### config.mk
export PLATFORM = ihp-sg13g2
export DESIGN_NAME = uart_rx
export DESIGN_NICKNAME = d
export VERILOG_FILES = /design/src/rtl/uart_pkg.sv /design/src/rtl/sync_fifo.sv /design/src/rtl/uart_rx.sv
export SDC_FILE = /design/constraint.sdc
export NUM_CORES = 1
export LEC_CHECK = 0
export ABC_AREA = 1
export BUFFER_PORTS_ARGS = -buffer_cell sg13g2_buf_2
export CORE_ASPECT_RATIO = 0.8
export CORE_UTILIZATION = 40
export DETAILED_ROUTE_END_ITERATION = 6
export PLACE_DENSITY = 0.56
export SLEW_MARGIN = 20
export SYNTH_ARGS = -nofsm -noshare
export SYNTH_HDL_FRONTEND = slang
export SYNTH_HIERARCHICAL = 1
export SYNTH_SLANG_ARGS = --single-unit
### constraint.sdc
create_clock -name clk -period 3.6 [get_ports clk]
set_input_delay 0.72 -clock clk [delete_from_list [all_inputs] [get_ports clk]]
set_output_delay 0.72 -clock clk [all_outputs]
set_load 0.02 [all_outputs]
### src/rtl/uart_pkg.sv
// Shared UART types and elaboration helpers: parity modes, receiver states,
// and the parity-name / baud-divisor conversion functions.
package uart_pkg;

  typedef enum logic [2:0] {
    PAR_NONE,
    PAR_EVEN,
    PAR_ODD,
    PAR_MARK,
    PAR_SPACE
  } parity_t;

  typedef enum logic [2:0] {
    IDLE,
    START,
    DATA,
    PAR,
    STOP,
    BRK
  } rx_state_t;

  localparam int PARITY_CHARS = 5;

  // The parity name arrives as packed ASCII, right-aligned and zero-padded.
  function automatic parity_t str2parity(input logic [8*PARITY_CHARS-1:0] name);
    parity_t mode;
    mode = PAR_NONE;
    if (name == 40'("even"))  mode = PAR_EVEN;
    if (name == 40'("odd"))   mode = PAR_ODD;
    if (name == 40'("mark"))  mode = PAR_MARK;
    if (name == 40'("space")) mode = PAR_SPACE;
    return mode;
  endfunction

  function automatic int baud_div(input int clk_hz, input int baud);
    return clk_hz / baud;
  endfunction

endpackage

### src/rtl/sync_fifo.sv
// First-word-fall-through synchronous FIFO; the head word is presented
// combinationally and reads as zero while the FIFO is empty.
module sync_fifo #(
  parameter int WIDTH = 8,
  parameter int DEPTH = 4
) (
  input  logic                       clk,
  input  logic                       srst,
  input  logic                       wr_en,
  input  logic [WIDTH-1:0]           wr_data,
  input  logic                       rd_en,
  output logic [WIDTH-1:0]           rd_data,
  output logic                       full,
  output logic                       empty,
  output logic [$clog2(DEPTH+1)-1:0] level
);

  localparam int AW = $clog2(DEPTH);
  localparam int LW = $clog2(DEPTH + 1);

  logic [WIDTH-1:0] mem [DEPTH];
  logic [AW:0]      wr_ptr_reg;
  logic [AW:0]      rd_ptr_reg;
  logic             do_push;
  logic             do_pop;

  assign empty = (wr_ptr_reg == rd_ptr_reg);
  assign full  = (wr_ptr_reg[AW] != rd_ptr_reg[AW]) &&
                 (wr_ptr_reg[AW-1:0] == rd_ptr_reg[AW-1:0]);
  assign level = LW'(wr_ptr_reg - rd_ptr_reg);

  // A pop frees a slot in the same cycle, so a push into a full FIFO is
  // accepted when it coincides with a pop; a pop on empty is ignored.
  assign do_pop  = rd_en & ~empty;
  assign do_push = wr_en & (~full | do_pop);

  assign rd_data = empty ? '0 : mem[rd_ptr_reg[AW-1:0]];

  always_ff @(posedge clk) begin
    if (do_push) begin
      mem[wr_ptr_reg[AW-1:0]] <= wr_data;
    end
  end

  always_ff @(posedge clk) begin
    if (srst) begin
      wr_ptr_reg <= '0;
      rd_ptr_reg <= '0;
    end else begin
      if (do_push) wr_ptr_reg <= wr_ptr_reg + 1'b1;
      if (do_pop)  rd_ptr_reg <= rd_ptr_reg + 1'b1;
    end
  end

endmodule

### src/rtl/uart_rx.sv
// UART receiver: synchronizes rx, deframes start/data/parity/stop bits,
// pushes clean words into a FWFT FIFO and keeps sticky error flags.
module uart_rx
  import uart_pkg::*;
#(
  parameter int CLK_   = 50000000,
  parameter int BAUD_  = 115200,
  parameter int DATA_  = 8,
  parameter int STOP_  = 1,
  parameter     PARITY = "none",
  parameter int BUFF_  = 64
) (
  input  logic                       clk,
  input  logic                       rst_,
  input  logic                       rx,
  input  logic                       re,
  input  logic                       clr,
  output logic [DATA_-1:0]           dout,
  output logic                       empty,
  output logic                       full,
  output logic [$clog2(BUFF_+1)-1:0] level,
  output logic                       frame_err,
  output logic                       parity_err,
  output logic                       overrun
);

  localparam int      DIV        = baud_div(CLK_, BAUD_);
  localparam int      HALF       = DIV / 2;
  localparam int      CW         = $clog2(DIV);
  localparam int      IW         = $clog2(DATA_);
  localparam parity_t PMODE      = str2parity(40'(PARITY));
  localparam bit      HAS_PAR    = (PMODE != PAR_NONE);
  localparam int      FRAME_BITS = 1 + DATA_ + (HAS_PAR ? 1 : 0) + STOP_;
  localparam int      HOLDOFF    = FRAME_BITS * DIV;
  localparam int      HW         = $clog2(HOLDOFF + 1);

  if (DIV < 4) begin : g_div_chk
    $error("uart_rx: clock/baud divisor must be at least 4");
  end
  if ((BUFF_ < 2) || ((BUFF_ & (BUFF_ - 1)) != 0)) begin : g_buff_chk
    $error("uart_rx: BUFF_ must be a power of two, at least 2");
  end
  if ((DATA_ < 5) || (DATA_ > 9)) begin : g_data_chk
    $error("uart_rx: DATA_ must be in 5..9");
  end
  if ((STOP_ < 1) || (STOP_ > 2)) begin : g_stop_chk
    $error("uart_rx: STOP_ must be 1 or 2");
  end

  logic             sync1_reg, rxs_reg, rxs_d_reg;
  logic             fall, tick, stop_bad, par_exp;
  rx_state_t        state_reg, state_next;
  logic [CW-1:0]    cnt_reg, cnt_next;
  logic [IW-1:0]    idx_reg, idx_next;
  logic [DATA_-1:0] shreg_reg, shreg_next;
  logic             perr_reg, perr_next;
  logic             ferr_reg, ferr_next;
  logic             armed_reg;
  logic [HW-1:0]    idle_cnt_reg;
  logic             push, set_perr, set_ferr, drop;
  logic             frame_err_reg, parity_err_reg, overrun_reg;

  always_ff @(posedge clk) begin
    if (rst_) begin
      sync1_reg <= 1'b1;
      rxs_reg   <= 1'b1;
      rxs_d_reg <= 1'b1;
    end else begin
      sync1_reg <= rx;
      rxs_reg   <= sync1_reg;
      rxs_d_reg <= rxs_reg;
    end
  end

  assign fall     = rxs_d_reg & ~rxs_reg;
  assign tick     = (cnt_reg == CW'(HALF));
  assign stop_bad = ferr_reg | ~rxs_reg;

  // After reset the line may be mid-frame; only arm start detection once
  // it has been high for a whole frame, so a frame tail is never decoded.
  always_ff @(posedge clk) begin
    if (rst_) begin
      armed_reg    <= 1'b0;
      idle_cnt_reg <= '0;
    end else if (!armed_reg) begin
      if (!rxs_reg) begin
        idle_cnt_reg <= '0;
      end else if (idle_cnt_reg == HW'(HOLDOFF - 1)) begin
        armed_reg <= 1'b1;
      end else begin
        idle_cnt_reg <= idle_cnt_reg + 1'b1;
      end
    end
  end

  always_comb begin
    case (PMODE)
      PAR_EVEN: par_exp = ^shreg_reg;
      PAR_ODD:  par_exp = ~^shreg_reg;
      PAR_MARK: par_exp = 1'b1;
      default:  par_exp = 1'b0;
    endcase
  end

  always_ff @(posedge clk) begin
    if (rst_) begin
      state_reg <= IDLE;
      cnt_reg   <= '0;
      idx_reg   <= '0;
      shreg_reg <= '0;
      perr_reg  <= 1'b0;
      ferr_reg  <= 1'b0;
    end else begin
      state_reg <= state_next;
      cnt_reg   <= cnt_next;
      idx_reg   <= idx_next;
      shreg_reg <= shreg_next;
      perr_reg  <= perr_next;
      ferr_reg  <= ferr_next;
    end
  end

  always_comb begin
    state_next = state_reg;
    cnt_next   = (cnt_reg == CW'(DIV - 1)) ? '0 : cnt_reg + 1'b1;
    idx_next   = idx_reg;
    shreg_next = shreg_reg;
    perr_next  = perr_reg;
    ferr_next  = ferr_reg;
    push       = 1'b0;
    set_perr   = 1'b0;
    set_ferr   = 1'b0;
    case (state_reg)
      IDLE: begin
        // Holding the counter at zero makes START always begin from a reload.
        cnt_next  = '0;
        idx_next  = '0;
        perr_next = 1'b0;
        ferr_next = 1'b0;
        if (armed_reg && fall) state_next = START;
      end
      START: begin
        if (tick) begin
          if (rxs_reg) begin
            state_next = IDLE;
          end else begin
            state_next = DATA;
            idx_next   = '0;
          end
        end
      end
      DATA: begin
        if (tick) begin
          shreg_next = {rxs_reg, shreg_reg[DATA_-1:1]};
          if (idx_reg == IW'(DATA_ - 1)) begin
            idx_next   = '0;
            state_next = HAS_PAR ? PAR : STOP;
          end else begin
            idx_next = idx_reg + 1'b1;
          end
        end
      end
      PAR: begin
        if (tick) begin
          if (rxs_reg != par_exp) perr_next = 1'b1;
          state_next = STOP;
        end
      end
      STOP: begin
        if (tick) begin
          if (idx_reg == IW'(STOP_ - 1)) begin
            set_ferr   = stop_bad;
            set_perr   = perr_reg;
            push       = ~stop_bad & ~perr_reg;
            state_next = stop_bad ? BRK : IDLE;
          end else begin
            ferr_next = stop_bad;
            idx_next  = idx_reg + 1'b1;
          end
        end
      end
      BRK: begin
        if (rxs_reg) state_next = IDLE;
      end
      default: state_next = IDLE;
    endcase
  end

  sync_fifo #(
    .WIDTH (DATA_),
    .DEPTH (BUFF_)
  ) u_fifo (
    .clk     (clk),
    .srst    (rst_),
    .wr_en   (push),
    .wr_data (shreg_reg),
    .rd_en   (re),
    .rd_data (dout),
    .full    (full),
    .empty   (empty),
    .level   (level)
  );

  assign drop = push & full & ~re;

  // A new error in the same cycle as clr wins, so no event is lost.
  always_ff @(posedge clk) begin
    if (rst_) begin
      frame_err_reg  <= 1'b0;
      parity_err_reg <= 1'b0;
      overrun_reg    <= 1'b0;
    end else begin
      frame_err_reg  <= set_ferr | (frame_err_reg & ~clr);
      parity_err_reg <= set_perr | (parity_err_reg & ~clr);
      overrun_reg    <= drop | (overrun_reg & ~clr);
    end
  end

  assign frame_err  = frame_err_reg;
  assign parity_err = parity_err_reg;
  assign overrun    = overrun_reg;

endmodule

---- Yosys cells after proc, flatten, opt, wreduce, memory -nomap -nowiden ----
Memory sizes are Yosys's and may differ from the RTL's. A register that Yosys moved wholly into a read port is not among the register bits.
Index checks and enable logic that the tools add are counted.
word-level totals
  bits in registers ....................... 59
  memory bits (writable) .................. 512
  bits of input ports ..................... 5
  output and inout bits ................... 20
  memories ................................ 1
operators by class
  $add $sub $neg .......................... 6
  equality and inequality tests ........... 24
  multiplexer cells ....................... 43
  bitwise operators ....................... 22
  reductions and logical operators ........ 14
memory list
  memory      words  width  read ports  clocked after memory_dff  write ports  RTL line         text
  u_fifo.mem  64     8      1           1                         1            sync_fifo.sv:21  logic [WIDTH-1:0] mem [DEPTH];
operators by type and width
  cell                                                                   count
  3-bit 2-to-1 mux                                                       15
  13-bit 2-to-1 mux                                                      2
  2-bit inequality test, second input constant                           12
  1-bit 2-to-1 mux                                                       18
  3-bit case mux with 6 select lines                                     1
  7-bit by 1-bit adder with 7-bit output, second input constant          2
  13-bit by 1-bit adder with 13-bit output, second input constant        1
  13-bit equality test, second input constant                            1
  6-bit 2-to-1 mux                                                       2
  3-bit case mux with 4 select lines                                     1
  9-bit by 1-bit adder with 9-bit output, second input constant          1
  1-bit bitwise AND                                                      9
  3-bit equality test, second input constant                             3
  9-bit by 8-bit equality test with 1-bit output, second input constant  1
  9-bit equality test, second input constant                             1
  8-bit 2-to-1 mux                                                       1
  1-bit inverter                                                         8
  8-bit AND reduction                                                    1
  7-bit equality test                                                    1
  7-bit subtractor                                                       1
  3-bit by 2-bit equality test with 1-bit output, second input constant  2
  6-bit equality test                                                    1
  3-bit logical NOT                                                      2
  3-bit AND reduction                                                    2
  other kinds (12)                                                       20

---- Depth between registers and ports, before layout ----
Gate-level depths: netlist of the first run.
  word-level depth ........................ 10
  mapped depth ............................ 18
  depth with buffers taken out ............ 13

---- Cells and area by module ----
The synthesis of the first run kept the hierarchy.
by module, submodules not included
  module     times used  cells each  area each (um2)  seq. area each (um2)
  sync_fifo  1           3,448       52,893.4         26,062.0
  uart_rx    1           283         4,165.9          2,204.5

---- Least setup slack after synthesis of the first run ----
Ideal clock, no wire load.
  path type ............................... flip-flop to output port
  from .................................... reg (tool-made name)
  to ...................................... out dout[1]
  data arrival time ....................... 1,113 ps
  setup slack ............................. 1,767 ps
  stages on the path, launching flop included .. 11
  buffers on the path ..................... 4
  cell sequence ........................... dfrbpq_1 buf_4 buf_2 buf_2 buf_2 nand3_1 nand3_1 nand3_1 a21oi_1 nand2_1 a21oi_1
RTL lines
  item           RTL line       text
  end, declared  uart_rx.sv:18  output logic [DATA_-1:0] dout,

==> flow_summary.yaml, run 1 <==
route:
  routed-wl-metal4_um: 4000
  via_per_inst: 5.71
  num_vias: 25600
  drc: 0
  routed.top_layer: "Metal5"
  routed_wl_um: 131000
  drt-wirelength-per-cell_um: 29.2
  antenna_left: 0
  wl_metal3_um: 66600
  wl_metal2_um: 60300
  firstDrtPassIters: 5
  drt_iter0_markers: 1329
die:
  die_y_um: 373
  taps: 0
  core.rowCount: 88
  start_util_pct: 40.7
  ios: 25
  die_area_mm2: 0.170
  core_area_mm2: 0.140
  die_w_um: 457
yosys:
  avgSynthCellArea_um2: 15.3
  yosys.area.top_type: "dfrbpq_1"
  yosysTopAreaCellShare_pct: 49.5
  syn-instance-count: 3731
  ys_ff_latch: 577
  yosys_warnings: 4
  syn-cell-area_mm2: 0.0571
  synth.distinct_cells: 35
  yosysSeqAreaShare_pct: 49.5
  yosys-top-cells-area: "dfrbpq_1, nand2_1, nand3_1"
pwr:
  p_leak_nw: 5060
  powerDensity_mw_per_mm2: 236
  p_total_mw: 15.0
  irDropWorstVdd_mv: 17.6
placed_design:
  port_buffers: 24
  hpwl_um: 99800
  place_ws_ps: 595
  dp_cells: 4382
  gp_congestion: 0.467
clocking:
  insertion_delay_ps: 350
  cts_htree_levels: 4
  cts_buffer_depth: 3
  cts_tree: "done"
  clock-sinks: 577
  cts_setup_buffers: 0
  numCtsBuffers: 90
  cts_root_buffer: "buf_16"
  clk_pin_slew_ps: 30
outcome:
  status: "complete, but fails checks"
  violations: "fanout limit"
sta:
  holdWs_ps: 274
  setup_viol: 0
  setup_tns_ps: 0
  hold_viol: 0
  skew_ps: 15.0
  period_minus_slack_ps: 3210
  drv_fanout: 1
  fin_ws_ps: 391
  fmax_mhz: 312
  fin_crit_sh_pct: 89.1
  relSlewSlack_pct: 67.2
  tightest_slew_ps: 823
  slew_viol_final: 0
  rsz0062_at_grt: "false"
layout:
  layout-drive-gt1-share_pct: 6.43
  largest_reg_flops: 512
  multiInputGateArea_mm2: 0.0222
  nFillCells: 8589
  fin_nets: 4479
  area_delta_synth_final_pct: 10.9
  final_cells: 4481
  antenna_cells: 0
  regArea_mm2: 0.0283
flow_run:
  drv_cap: 0
global_route:
  grtUsageTotal_pct: 9.94
  antenna_found_initial: 0
  grt_max_degree: 17
  grt_pass1_wl_um: 193000
  grt_pass1_vias: 25900
  grt.overflow.total: 0
setup_path:
  crit_required_ps: 2880
  timing.reg2reg.setup_slack_ps: 950
  critPathMaxFanout: 7
  worstSetupPathType: "reg -> out"
  start_kind: "register"
  crit_path_end_kind: "output pin"
  cp.arrival_ps: 2490
hold_path:
  worstHoldPathType: "reg -> reg"
==> kinds of logic after synthesis <==
kind of cell / share of synthesized area, %
and+or+nand+nor: 30.0
xor gates and xnor gates: 0.382
DFF: 49.5
other: 0.0254
buffers and inverters: 11.6
AOI/OAI and AO/OA: 8.41
==> final timing paths <==
| path | depth (start not counted) | endpoint | from |
|---|---|---|---|
| worst max-delay path | 11 | dout[7] | register |
| worst min-delay path | 1 | rxs_reg | sync1_reg |
| worst max register to register | 13 | u_fifo/mem[31][2] | state_reg[1] |
| worst min register to register | 1 | rxs_reg | sync1_reg |
==> what timing repair did <==
action	CTS	global route
hold buffers	0	0
resized for setup	0	4
setup endpoints to repair	0	1
==> layout by cell type (no fill, tap or decap), drive strengths merged <==
cell       n
nand2   1145
xnor2      6
a21oi    139
dfrbpq   577
and2       4
nor3      57
o21ai    387
nand3    517
and3       3
nand4      3
xor2       9
nor2b     18
inv      189
a22oi      1
nor2     139
tiehi    577
nor4       6
nand3b    37
buf      523
nand2b   143
a21o       1
==> final cells by class <==
class	instances	share of cell area, %
sequential	577	44.7
clock inverter	1	0.00860
timing repair buffer	425	5.04
multi-input combinational	2615	35.0
clock buffer	98	7.02
tie	577	6.61
inverter	188	1.67
==> power by group <==
| group | internal [mW] | switching (mW) |
|---|---|---|
| Clock | 3.95 | 2.04 |
| Sequential | 8.72 | 0.0156 |
| Combinational | 0.0596 | 0.176 |
| Total | 12.7 | 2.23 |
==> per-layer routing <==
layer   global-route usage [%]  vias up
Metal5                       0        -
Metal4                   0.150       11
Metal3                    18.4      491
Metal2                    21.4    11700
Metal1                       -    13400
==> stage by stage <==
step / instance area [µm²] / util [%]
6_report: 63300 / 45.1
5_1_grt: 63300 / 45.1
4_1_cts: 63300 / 45.1
3_5_place_dp: 58800 / 41.9
3_3_place_gp: 58800 / 41.9
2_1_floorplan: 61200 / -
==> worst max-delay path, cell delays in order (launching register included) <==
cell and delay (ps):
dfrbpq_1 250, inv_2 150, buf_2 150, buf_1 190, buf_1 210, nand3b_1 120, nand3_1 50, nand3_1 290
nand3_1 120, nand3_1 270, a21oi_1 190, buf_2 140
==> cell usage after synthesis, drive strengths merged <==
cell	n
nand2	1145
dfrbpq	577
nand3	517
o21ai	387
buf	349
inv	188
nand2b	143
a21oi	139
nor2	139
nor3	57
nand3b	37
nor2b	18
xor2	9
nor4	6
xnor2	6
and2	4
and3	3
nand4	3
tiehi	2
a21o	1
a22oi	1
No activity file was read; power rests on OpenSTA's default activity.
==> inputs of run 2 (changes only) <==
--- a/config.mk
+++ b/config.mk
@@ -7,10 +7,12 @@
 export LEC_CHECK = 0
 export ABC_AREA = 1
 export BUFFER_PORTS_ARGS = -buffer_cell sg13g2_buf_2
+export CELL_PAD_IN_SITES_DETAIL_PLACEMENT = 1
+export CELL_PAD_IN_SITES_GLOBAL_PLACEMENT = 1
 export CORE_ASPECT_RATIO = 0.8
 export CORE_UTILIZATION = 40
 export DETAILED_ROUTE_END_ITERATION = 6
-export PLACE_DENSITY = 0.56
+export PLACE_DENSITY = 0.67
 export SLEW_MARGIN = 20
 export SYNTH_ARGS = -nofsm -noshare
 export SYNTH_HDL_FRONTEND = slang
==> run 2 against run 1 <==
The run still ends with fanout limit unresolved. Highest routed layer is now Metal4. Fmax decreased by 2.4%. Sequential power about the same. Die area unchanged. Total power increased by 0.41%.
==> flow_summary.yaml, run 2 (synthesis results as in run 1) <==
clocking:
  clk_pin_slew_ps: 20
  cts_tree: "done"
  cts_htree_levels: 4
  numCtsBuffers: 90
  clock-sinks: 577
  hold_buffers: 0
  cts_setup_buffers: 0
  cts_buffer_depth: 3
  cts_root_buffer: "buf_16"
  insertion_delay_ps: 350
  cts_resized: 0
layout:
  largest_reg_flops: 512
  final_cells: 4493
  layout-drive-gt1-share_pct: 6.37
  most-common-layout-cells: "nand2_1, dfrbpq_1, tiehi, nand3_1, buf_1"
  area_delta_synth_final_pct: 11.1
  nFillCells: 9915
  antenna_cells: 0
  utilization_pct: 45.2
  final_common_cell: "nand2_1"
  fin_nets: 4491
  fin_area_mm2: 0.0634
sta:
  fmax_mhz: 304
  hold_viol: 0
  relSlewSlack_pct: 62.7
  skew_ps: 8.81
  period_minus_slack_ps: 3290
  setup_tns_ps: 0
  fin_crit_sh_pct: 91.3
  rsz0062_at_grt: "false"
  slew_viol_final: 0
  tightest_slew_ps: 937
  drv_fanout: 1
  setup_viol: 0
die:
  start_util_pct: 40.7
  core.rowCount: 88
  ios: 25
  taps: 0
  die_w_um: 457
  die_area_mm2: 0.170
  core_area_mm2: 0.140
  die_y_um: 373
route:
  firstDrtPassIters: 5
  routed_wl_um: 141000
  num_vias: 25700
  antenna_left: 0
  drt_iter0_markers: 1153
  drt-wirelength-per-cell_um: 31.4
  via_per_inst: 5.71
  drc: 0
pwr:
  pwr-share-seq_pct: 58.1
  switching_share_pct: 15.2
  p_int_mw: 12.7
  pwr-share-clk_pct: 40.2
  p_sw_mw: 2.29
  combPwrFrac_pct: 1.6
  powerDensity_mw_per_mm2: 237
  irDropWorstVdd_mv: 10.8
  p_leak_nw: 4660
global_route:
  grt.overflow.total: 0
  antenna_found_initial: 2
  grt_max_degree: 17
  grt_pass1_wl_um: 207000
  grt_pass1_vias: 27400
  grtUsageTotal_pct: 10.7
setup_path:
  worstSetupPathType: "reg -> out"
  critPathMaxFanout: 8
  reg2reg_depth: 12
  start_kind: "register"
  crit_end: "dout[7]"
  timing.reg2reg.setup_slack_ps: 750
  crit_path_end_kind: "output pin"
  worst_r2r_startpoint: "state_reg[1]"
  crit_required_ps: 2880
  cp.arrival_ps: 2570
  reg2reg_to: "u_fifo/mem[21][3]"
placed_design:
  dpl-instance-area_mm2: 0.0589
  hpwl_um: 109000
  port_buffers: 24
  dp_cells: 4394
  gp_congestion: 0.449
outcome:
  status: "complete, but fails checks"
  violations: "fanout limit"
flow_run:
  drv_cap: 0
hold_path:
  hold_depth: 1
  worstHoldPathType: "reg -> reg"
  hp-start: "sync1_reg"
-- run 2: area by class of cell --
| type | instances | area, µm² | share of cell area, % |
|---|---|---|---|
| tie | 577 | 4190 | 6.61 |
| timing repair buffer | 437 | 3270 | 5.15 |
| sequential | 577 | 28300 | 44.6 |
| multi-input combinational | 2615 | 22200 | 35.0 |
| clock inverter | 1 | 5.44 | 0.00859 |
| clock buffer | 98 | 4450 | 7.01 |
| inverter | 188 | 1050 | 1.66 |
-- run 2: how the worst min path moves through the flow --
stage	end	slack [ps]
6_report	rxs_reg	280
5_1_grt	u_fifo/mem[27][6]	300
4_1_cts	rxs_reg	280
3_5_place_dp	rxs_reg	270
3_3_place_gp	rxs_reg	260
2_1_floorplan	rxs_reg	250
-- run 2: stage by stage --
| step | worst slack, ps | total power [mW] | hold slack (ps) |
|---|---|---|---|
| after floorplan | 1770 | 9.00 | 253 |
| after CTS | 208 | 15.1 | 284 |
| final | 313 | 15.0 | 279 |
| after global routing | 40.4 | 15.4 | 300 |
| after detailed placement | 640 | 9.04 | 272 |
| after global placement | 657 | 9.04 | 258 |
-- run 2: metal layers --
metal	global-route usage, %	up-vias	wire [µm]
Metal5	0	-	0
Metal4	0.0490	0	1850
Metal3	19.5	245	70800
Metal2	23.4	12000	68600
Metal1	-	13400	-
-- run 2: power groups by stage --
stage          logic, mW  clock network, mW  registers, mW
2_1_floorplan      0.194                  0           8.80
3_3_place_gp       0.229                  0           8.81
3_5_place_dp       0.233                  0           8.81
4_1_cts            0.234               6.09           8.74
5_1_grt            0.290               6.33           8.73
6_report           0.245               6.05           8.74
-- run 2: critical path, stage by stage (launching register included) --
cell and delay (ps):
dfrbpq_1 280, buf_1 250, buf_1 230, buf_1 220, nor2_1 90, nand3b_1 120
nand3_1 110, nand3_1 250, nand3_1 150, nand3_1 160, a21oi_1 200, buf_2 150
==> inputs of run 3 (changes only) <==
--- a/config.mk
+++ b/config.mk
@@ -6,12 +6,13 @@
 export NUM_CORES = 1
 export LEC_CHECK = 0
 export ABC_AREA = 1
-export BUFFER_PORTS_ARGS = -buffer_cell sg13g2_buf_2
+export ABC_CLOCK_PERIOD_IN_PS = 3600
 export CELL_PAD_IN_SITES_DETAIL_PLACEMENT = 1
 export CELL_PAD_IN_SITES_GLOBAL_PLACEMENT = 1
 export CORE_ASPECT_RATIO = 0.8
 export CORE_UTILIZATION = 40
 export DETAILED_ROUTE_END_ITERATION = 6
+export DONT_BUFFER_PORTS = 1
 export PLACE_DENSITY = 0.67
 export SLEW_MARGIN = 20
 export SYNTH_ARGS = -nofsm -noshare
==> run 3 against run 2 <==
The flow still finishes with violations (fanout limit). Die area unchanged. Fmax shrank 0.24%. Non-clock buffer count down 15. Clock power decreased by 0.8%. Critical endpoint is now dout[5]. Largest cell class unchanged.
==> flow_summary.yaml, run 3 (synthesis results as in run 1) <==
setup_path:
  crit_chain: "inv_1 > buf_2 > buf_1 > buf_1 > nand3b_1 > nand3_1 > nand3_1 > nand3_1 > nand3_1 > a21oi_1 > buf_1"
  crit_required_ps: 2880
  crit_path_end_kind: "output pin"
  cpMaxStageDelayCell: "dfrbpq_1"
  cp_common_cell: "nand3_1"
  cp.arrival_ps: 2570
  critPathMaxFanout: 8
  worstSetupPathType: "reg -> out"
  cpPeakStageDelay_ps: 290
  start_kind: "register"
route:
  antenna_left: 0
  drt_iter0_markers: 1110
  via_per_inst: 5.72
  drt-wirelength-per-cell_um: 31.2
  routed_wl_um: 140000
  num_vias: 25600
  drc: 0
  firstDrtPassIters: 5
sta:
  hold_viol: 0
  setup_tns_ps: 0
  slew_viol_final: 0
  period_minus_slack_ps: 3290
  fin_ws_ps: 305
  skew_ps: 11.4
  holdWs_ps: 267
  fmax_mhz: 304
  tightest_slew_ps: 1180
  fin_crit_sh_pct: 91.5
  drv_fanout: 1
  relSlewSlack_pct: 52.9
  rsz0062_at_grt: "false"
  setup_viol: 0
outcome:
  violations: "fanout limit"
  status: "complete, but fails checks"
pwr:
  pwr-share-seq_pct: 58.4
  irDropWorstVdd_mv: 16.6
  combPwrFrac_pct: 1.6
  pwr-share-clk_pct: 40.1
  powerDensity_mw_per_mm2: 237
  p_sw_mw: 2.24
  switching_share_pct: 14.9
  p_leak_nw: 4660
  p_total_mw: 15.0
  p_int_mw: 12.7
clocking:
  clk_pin_slew_ps: 20
  clock-sinks: 577
  insertion_delay_ps: 350
  cts_setup_buffers: 0
  cts_root_buffer: "buf_16"
  numCtsBuffers: 90
  hold_buffers: 0
  cts_tree: "done"
  cts_resized: 0
  cts_buffer_depth: 3
  cts_htree_levels: 4
global_route:
  grt_max_degree: 23
  antenna_found_initial: 3
  grt_pass1_vias: 27700
  grtUsageTotal_pct: 10.6
  grt.overflow.total: 0
  grt_pass1_wl_um: 208000
die:
  ios: 25
  die_y_um: 373
  core_area_mm2: 0.140
  start_util_pct: 40.7
  core.rowCount: 88
  taps: 0
  die_area_mm2: 0.170
  die_w_um: 457
layout:
  utilization_pct: 45.0
  multiInputGateArea_mm2: 0.0222
  largest_reg_flops: 512
  antenna_cells: 0
  fin_nets: 4476
  layout-drive-gt1-share_pct: 5.85
  final_cells: 4478
  regArea_mm2: 0.0283
  area_delta_synth_final_pct: 10.8
  most-common-layout-cells: "nand2_1, dfrbpq_1, tiehi, nand3_1, buf_1"
  fin_area_mm2: 0.0632
  final_common_cell: "nand2_1"
  nFillCells: 9969
placed_design:
  gp_congestion: 0.464
  port_buffers: 0
  place_ws_ps: 602
  hpwl_um: 108000
  dp_cells: 4379
  dpl-instance-area_mm2: 0.0588
hold_path:
  worstHoldPathType: "reg -> reg"
flow_run:
  drv_cap: 0
## run 3: layout make-up
type | count | share of cell area [%]
inverter | 188 | 1.67
timing repair buffer | 422 | 4.91
sequential | 577 | 44.7
multi-input combinational | 2615 | 35.0
tie | 577 | 6.62
clock inverter | 1 | 0.00861
clock buffer | 98 | 7.03
## run 3: worst max-delay path: cells and delay by family, from the launching register on
family	cells	cell delay, ps
buf+inv	5	1170
simple gates	5	540
flops	1	290
compound gates	1	220
## run 3: power groups by stage
| stage | logic [mW] | clock network (mW) | registers (mW) |
|---|---|---|---|
| 2_1_floorplan | 0.194 | 0 | 8.80 |
| 3_3_place_gp | 0.225 | 0 | 8.81 |
| 3_5_place_dp | 0.228 | 0 | 8.81 |
| 4_1_cts | 0.229 | 6.05 | 8.74 |
| 5_1_grt | 0.282 | 6.29 | 8.74 |
| 6_report | 0.238 | 6.00 | 8.74 |
## run 3: path summary, 6_finish.rpt
check                                    endpoint  slack, ps          from  depth (start not counted)
worst max-delay path                      dout[5]        310      register                         11
worst min register to register            rxs_reg        270     sync1_reg                          1
worst max register to register  u_fifo/mem[28][5]        610  state_reg[1]                         12
worst min-delay path                      rxs_reg        270     sync1_reg                          1
## run 3: layer usage
| metal | global-route usage, % | wire [µm] | up-vias |
|---|---|---|---|
| Metal4 | 0.123 | 3020 | 12 |
| Metal3 | 19.2 | 69200 | 333 |
| Metal5 | 0 | 81 | - |
| Metal1 | - | - | 13400 |
| Metal2 | 23.6 | 67300 | 11900 |
